File: src/rtl/counter_seq_ctrl.sv
// -----------------------------------------------------------------------------
// counter_seq_ctrl
//   Command sequencer for a loadable up-counter. On i_start it latches the
//   start/end values, loads the counter, then issues increment pulses until
//   the counter reports the end value. Every RUN cycle the counter output is
//   compared against the value this block expects. The first disagreement
//   parks the block in ERR and captures the offending value.
//
// Ports
//   i_clk         system clock, rising edge
//   i_rst_n       synchronous active-low reset
//   i_start       begin a sequence (accepted in IDLE or ERR only)
//   i_abort       cancel an active sequence (LOAD or RUN only)
//   i_start_val   value loaded into the counter (latched on accepted start)
//   i_end_val     terminal counter value (latched on accepted start)
//   i_count_out   counter output fed back from the datapath
//   o_load        counter load strobe
//   o_count       counter increment enable (combinational)
//   o_count_in    counter load data; always the latched start value
//   o_busy        sequence in progress (LOAD or RUN)
//   o_done        one-cycle pulse on successful completion
//   o_err         counter mismatch seen; held until restart or reset
//   o_steps       increment pulses issued in the current/last sequence
//   o_err_val     counter output captured at the mismatch
// -----------------------------------------------------------------------------
module counter_seq_ctrl #(
  parameter int WIDTH = 8
) (
  input  logic             i_clk,
  input  logic             i_rst_n,
  input  logic             i_start,
  input  logic             i_abort,
  input  logic [WIDTH-1:0] i_start_val,
  input  logic [WIDTH-1:0] i_end_val,
  input  logic [WIDTH-1:0] i_count_out,
  output logic             o_load,
  output logic             o_count,
  output logic [WIDTH-1:0] o_count_in,
  output logic             o_busy,
  output logic             o_done,
  output logic             o_err,
  output logic [WIDTH-1:0] o_steps,
  output logic [WIDTH-1:0] o_err_val
);

  typedef enum logic [2:0] {
    S_IDLE = 3'd0,
    S_LOAD = 3'd1,
    S_RUN  = 3'd2,
    S_DONE = 3'd3,
    S_ERR  = 3'd4
  } state_t;

  state_t           r_state, w_state_nxt;
  logic [WIDTH-1:0] r_sv,      w_sv_nxt;
  logic [WIDTH-1:0] r_ev,      w_ev_nxt;
  logic [WIDTH-1:0] r_exp,     w_exp_nxt;
  logic [WIDTH-1:0] r_steps,   w_steps_nxt;
  logic [WIDTH-1:0] r_err_val, w_err_val_nxt;
  logic             w_count;
  logic             w_match;
  logic             w_at_end;

  // Counter agrees with our model / counter has reached the terminal value.
  assign w_match  = (i_count_out == r_exp);
  assign w_at_end = (i_count_out == r_ev);

  // ---------------------------------------------------------------------------
  // Next-state and increment decode
  // ---------------------------------------------------------------------------
  always_comb begin
    w_state_nxt   = r_state;
    w_sv_nxt      = r_sv;
    w_ev_nxt      = r_ev;
    w_exp_nxt     = r_exp;
    w_steps_nxt   = r_steps;
    w_err_val_nxt = r_err_val;
    w_count       = 1'b0;

    unique case (r_state)
      // ERR restarts through the same path as IDLE; leaving ERR is what
      // clears the error flag since o_err is a pure state decode.
      S_IDLE, S_ERR: begin
        if (i_start) begin
          w_sv_nxt    = i_start_val;
          w_ev_nxt    = i_end_val;
          w_steps_nxt = '0;
          w_state_nxt = S_LOAD;
        end
      end

      S_LOAD: begin
        if (i_abort) begin
          w_state_nxt = S_IDLE;
        end else begin
          // Counter shows the loaded value on the first RUN cycle.
          w_exp_nxt   = r_sv;
          w_state_nxt = S_RUN;
        end
      end

      // Priority: abort, then mismatch, then terminal value, then increment.
      S_RUN: begin
        if (i_abort) begin
          w_state_nxt = S_IDLE;
        end else if (!w_match) begin
          w_err_val_nxt = i_count_out;
          w_state_nxt   = S_ERR;
        end else if (w_at_end) begin
          w_state_nxt = S_DONE;
        end else begin
          w_count     = 1'b1;
          w_exp_nxt   = r_exp + 1'b1;
          w_steps_nxt = r_steps + 1'b1;
        end
      end

      // Start during the DONE pulse is deliberately dropped.
      S_DONE: begin
        w_state_nxt = S_IDLE;
      end

      default: begin
        w_state_nxt = S_IDLE;
      end
    endcase
  end

  // ---------------------------------------------------------------------------
  // State registers
  // ---------------------------------------------------------------------------
  always_ff @(posedge i_clk) begin
    if (!i_rst_n) begin
      r_state   <= S_IDLE;
      r_sv      <= '0;
      r_ev      <= '0;
      r_exp     <= '0;
      r_steps   <= '0;
      r_err_val <= '0;
    end else begin
      r_state   <= w_state_nxt;
      r_sv      <= w_sv_nxt;
      r_ev      <= w_ev_nxt;
      r_exp     <= w_exp_nxt;
      r_steps   <= w_steps_nxt;
      r_err_val <= w_err_val_nxt;
    end
  end

  // ---------------------------------------------------------------------------
  // Outputs: only o_count looks at live inputs; the rest are register decodes.
  // ---------------------------------------------------------------------------
  assign o_load     = (r_state == S_LOAD);
  assign o_count    = w_count;
  assign o_count_in = r_sv;
  assign o_busy     = (r_state == S_LOAD) || (r_state == S_RUN);
  assign o_done     = (r_state == S_DONE);
  assign o_err      = (r_state == S_ERR);
  assign o_steps    = r_steps;
  assign o_err_val  = r_err_val;

endmodule
File: config.mk
export PLATFORM = ihp-sg13g2
export DESIGN_NAME = counter_seq_ctrl
export DESIGN_NICKNAME = d
export VERILOG_FILES = /design/src/rtl/counter_seq_ctrl.sv
export SDC_FILE = /design/constraint.sdc
export NUM_CORES = 1
export LEC_CHECK = 0
export ABC_AREA = 1
export BUFFER_PORTS_ARGS = -buffer_cell sg13g2_buf_2
export CAP_MARGIN = 20
export CORE_ASPECT_RATIO = 2
export CORE_MARGIN = 22
export CORE_UTILIZATION = 55
export CTS_CLUSTER_SIZE = 4
export DETAILED_ROUTE_END_ITERATION = 12
export PLACE_DENSITY = 0.81
export SYNTH_ARGS = -nofsm -noshare
export SYNTH_HDL_FRONTEND = slang
export SYNTH_SLANG_ARGS = --single-unit
File: constraint.sdc
create_clock -name i_clk -period 1.4 [get_ports i_clk]
set_input_delay 0.14 -clock i_clk [delete_from_list [all_inputs] [get_ports i_clk]]
set_output_delay 0.14 -clock i_clk [all_outputs]
set_load 0.05 [all_outputs]
==> results.md <==
* Yosys cell types at 28
* R2R depth at 8
* Slew Viols, Final at 0
* Status: finished, final reports clean
* DRT antenna net count at 0
* Cts hold-fix bufs at 0
* Max FO, Critical Path at 6
* Internal power at 2.10 mW
* Pre-CTS WS at 0.0907 ns
* Inserted Diodes at 0
* Synth warn at 1
* Crit share post-route at 92.4%
* Reg-to-reg setup timing slack at 0.12 ns
* Vias at 2295
* Net Sw Power at 517 uW
* First-pass GRT wire length at 14.3 mm
* Final setup viols at 0
* Routed wl Metal4 at 478 um
* Final Hold Vio Count at 0
* Vias in the first global route at 2265
* Drt pass-1 iters at 4
* Initial antenna violation count at 0
* Synth cell count leaders: a21oi_1, nand2_1, dfrbpq_1
* #FFs+latches synth at 43
* Largest net degree at the start of global routing at 9
* Starting Density at 56.7%
* Hold crit path type: input port to register
* RePlAce Congestion at 0.529
* Max-fanout violation count at 0
* Worst-skew pair later-pin latency at 0.23 ns
* Crit path required time at 1.26 ns
* Final worst path period need at 1.29 ns
* Count leader, synth: a21oi_1
* Layout Nets at 476
* Arrival @ worst endpoint at 1.15 ns
* Mapped Cells at 316
* Core area at 7900 um^2
* Post-synth top area share at 47.0%
* Post-synth top area cell: dfrbpq_1
* Ys flop type: dfrbpq_1
* Register area share after synthesis at 47.0%
* Share of cells above drive strength 1 at 18.2%
* Synthesis-to-layout area growth at 25.4%
* Tot Pwr at 2.61 mW
* Iter 0 DRT Violations at 126
* Clock buffer depth at 2
* Fmax at 773 MHz
* Top post-synthesis cells by area: dfrbpq_1, a21oi_1, nand2_1
* Clk pwr share at 20.1%
* Critical R2R Capture: r_exp[2]$_SDFFE_PN0P_
* CP max-delay cell: dfrbpq_2
* Wl on Metal2 at 5.56 mm
* Worst r2r src: r_exp[0]$_SDFFE_PN0P_
* Gate power share at 12.6%
* Hold depth at 3
* IO buf count at 56
* CTS tree: built
* Clock transition at path regs at 0.05 ns
* Setup Skew at 0.00417 ns
* Dpl hpwl at 7.48 mm
* Mapped Area at 4480 um^2
* Avg WL per Cell at 20.2 um
* CP bufs+invs at 3
* Post-layout util at 71.1%
* Via density at 5.09
* Htree depth at 3
* Max-cap violations at 0
* Fin Setup TNS at 0 ns
* Syn avg cell area at 14.2 um^2
* RSZ-0062 raised after global routing: false
* Register Area at 2110 um^2
* Fillers at 410
* Total Wirelength at 9.11 mm
* DRC at 0
* Crit path largest cell delay at 0.23 ns
* Worst vdd ir at 0.00671 V
* Critical path cell sequence: xnor2_1, inv_1, nor2_1, nand2_1, nor2_2, nand3_1, inv_2, buf_8
* Seq pwr share at 67.4%
* Hold path start: i_start_val[5]
* CTS Buf Count at 9
* Max-slew headroom at the worst pin at 86.9%
* Final setup margin at 0.106 ns
* Lkg Pwr at 167 nW
* Critical Path Source Type: register
* Clock sink count at 43
* Metal3 Routed Length at 3.04 mm
* Hold EP: o_count_in[5]$_SDFFE_PN0P_
* Pwr/cell area at 465 nW/um^2
* GRT overflow at 0
* Num rows at 33
* GRT Resource Usage Total at 7.34%
* Multi-input logic area at 2000 um^2
* Worst-Margin Slew at 0.327 ns
* Die X at 108 um
* CTS Root Cell: buf_4
* Die ar. at 18500 um^2
* Crit Path Class: register to output pin
* Die Ht at 172 um
* I/O pins at 57
* Tap cells at 0
* Min Hold Slack at 0.118 ns
* Critical path endpoint category: output pin
* Switching Fraction at 19.8%
* Cell family with most CP delay: simple AND/OR/NAND/NOR gates
-- state kept, by name, indices dropped and copies added (netlist names) --
signal	cells
o_steps	8
r_exp	8
r_state	3
r_ev	8
o_err_val	8
o_count_in	8
-- power groups by stage --
stage | Clock [mW] | Sequential, mW | Combinational, mW
3_3_place_gp | 0 | 1.78 | 0.319
6_report | 0.524 | 1.76 | 0.329
5_1_grt | 0.605 | 1.76 | 0.365
2_1_floorplan | 0 | 1.82 | 0.175
3_5_place_dp | 0 | 1.78 | 0.325
4_1_cts | 0.545 | 1.76 | 0.327
-- cell type report --
type	count	share of cell area [%]
Sequential cell	43	37.6
Multi-Input combinational cell	215	35.7
Timing Repair Buffer	92	14.0
Tie cell	43	5.55
Inverter	44	4.42
Clock buffer	9	2.32
Clock inverter	5	0.484
-- worst min-delay path: stages --
cell	delay (ns)
buf_2	0.06
o21ai_1	0.09
a21oi_1	0.03
-- cell families after synthesis --
| group | count (synthesis) | share of synthesized area (%) |
|---|---|---|
| AOI/OAI and AO/OA | 80 | 16.4 |
| xor gates and xnor gates | 23 | 7.45 |
| buffers and inverters | 57 | 8.34 |
| DFF | 43 | 47.0 |
| other | 1 | 0.162 |
| and+or+nand+nor | 112 | 20.6 |
-- stage by stage --
| stage | cells | cell area, um^2 |
|---|---|---|
| final | 451 | 5620 |
| after global routing | 451 | 5620 |
| after CTS | 448 | 5580 |
| after detailed placement | 433 | 5410 |
| after global placement | 433 | 5410 |
| after floorplan | 358 | 4790 |
-- metal layers --
metal   global-route usage, %  part of all wire, %
Metal2                   22.2                   61
Metal3                   8.78                   33
Metal5                      0                 0.36
Metal4                      0                  5.2
-- cell usage in the layout, fill, tap and decap left out, drive strengths merged --
cell	instances
a21o	1
a21oi	48
a22oi	1
and3	1
buf	101
dfrbpq	43
inv	49
nand2	50
nand2b	6
nand3	18
nand4	1
nor2	21
nor2b	5
nor3	9
nor4	1
o21ai	30
tiehi	43
xnor2	18
xor2	5
-- worst max path at each step --
stage,startpoint,to,cells after the start
after detailed placement,r_exp[0]$_SDFFE_PN0P_,o_steps[5]$_SDFFE_PN0P_,9
after CTS,r_exp[0]$_SDFFE_PN0P_,o_count,8
after floorplan,o_steps[0]$_SDFFE_PN0P_,o_steps[7]$_SDFFE_PN0P_,6
after global placement,r_state[2]$_SDFFE_PN0P_,r_exp[3]$_SDFFE_PN0P_,7
final,r_exp[0]$_SDFFE_PN0P_,o_count,8
after global routing,r_exp[0]$_SDFFE_PN0P_,o_count,8
-- repair_timing --
item,CTS,global route
cloned,0,0
resized for setup,1,6
setup buffers,1,3
endpoints found under the setup margin,1,8
pin swaps,0,3
Power figures use the tool's default switching activity.
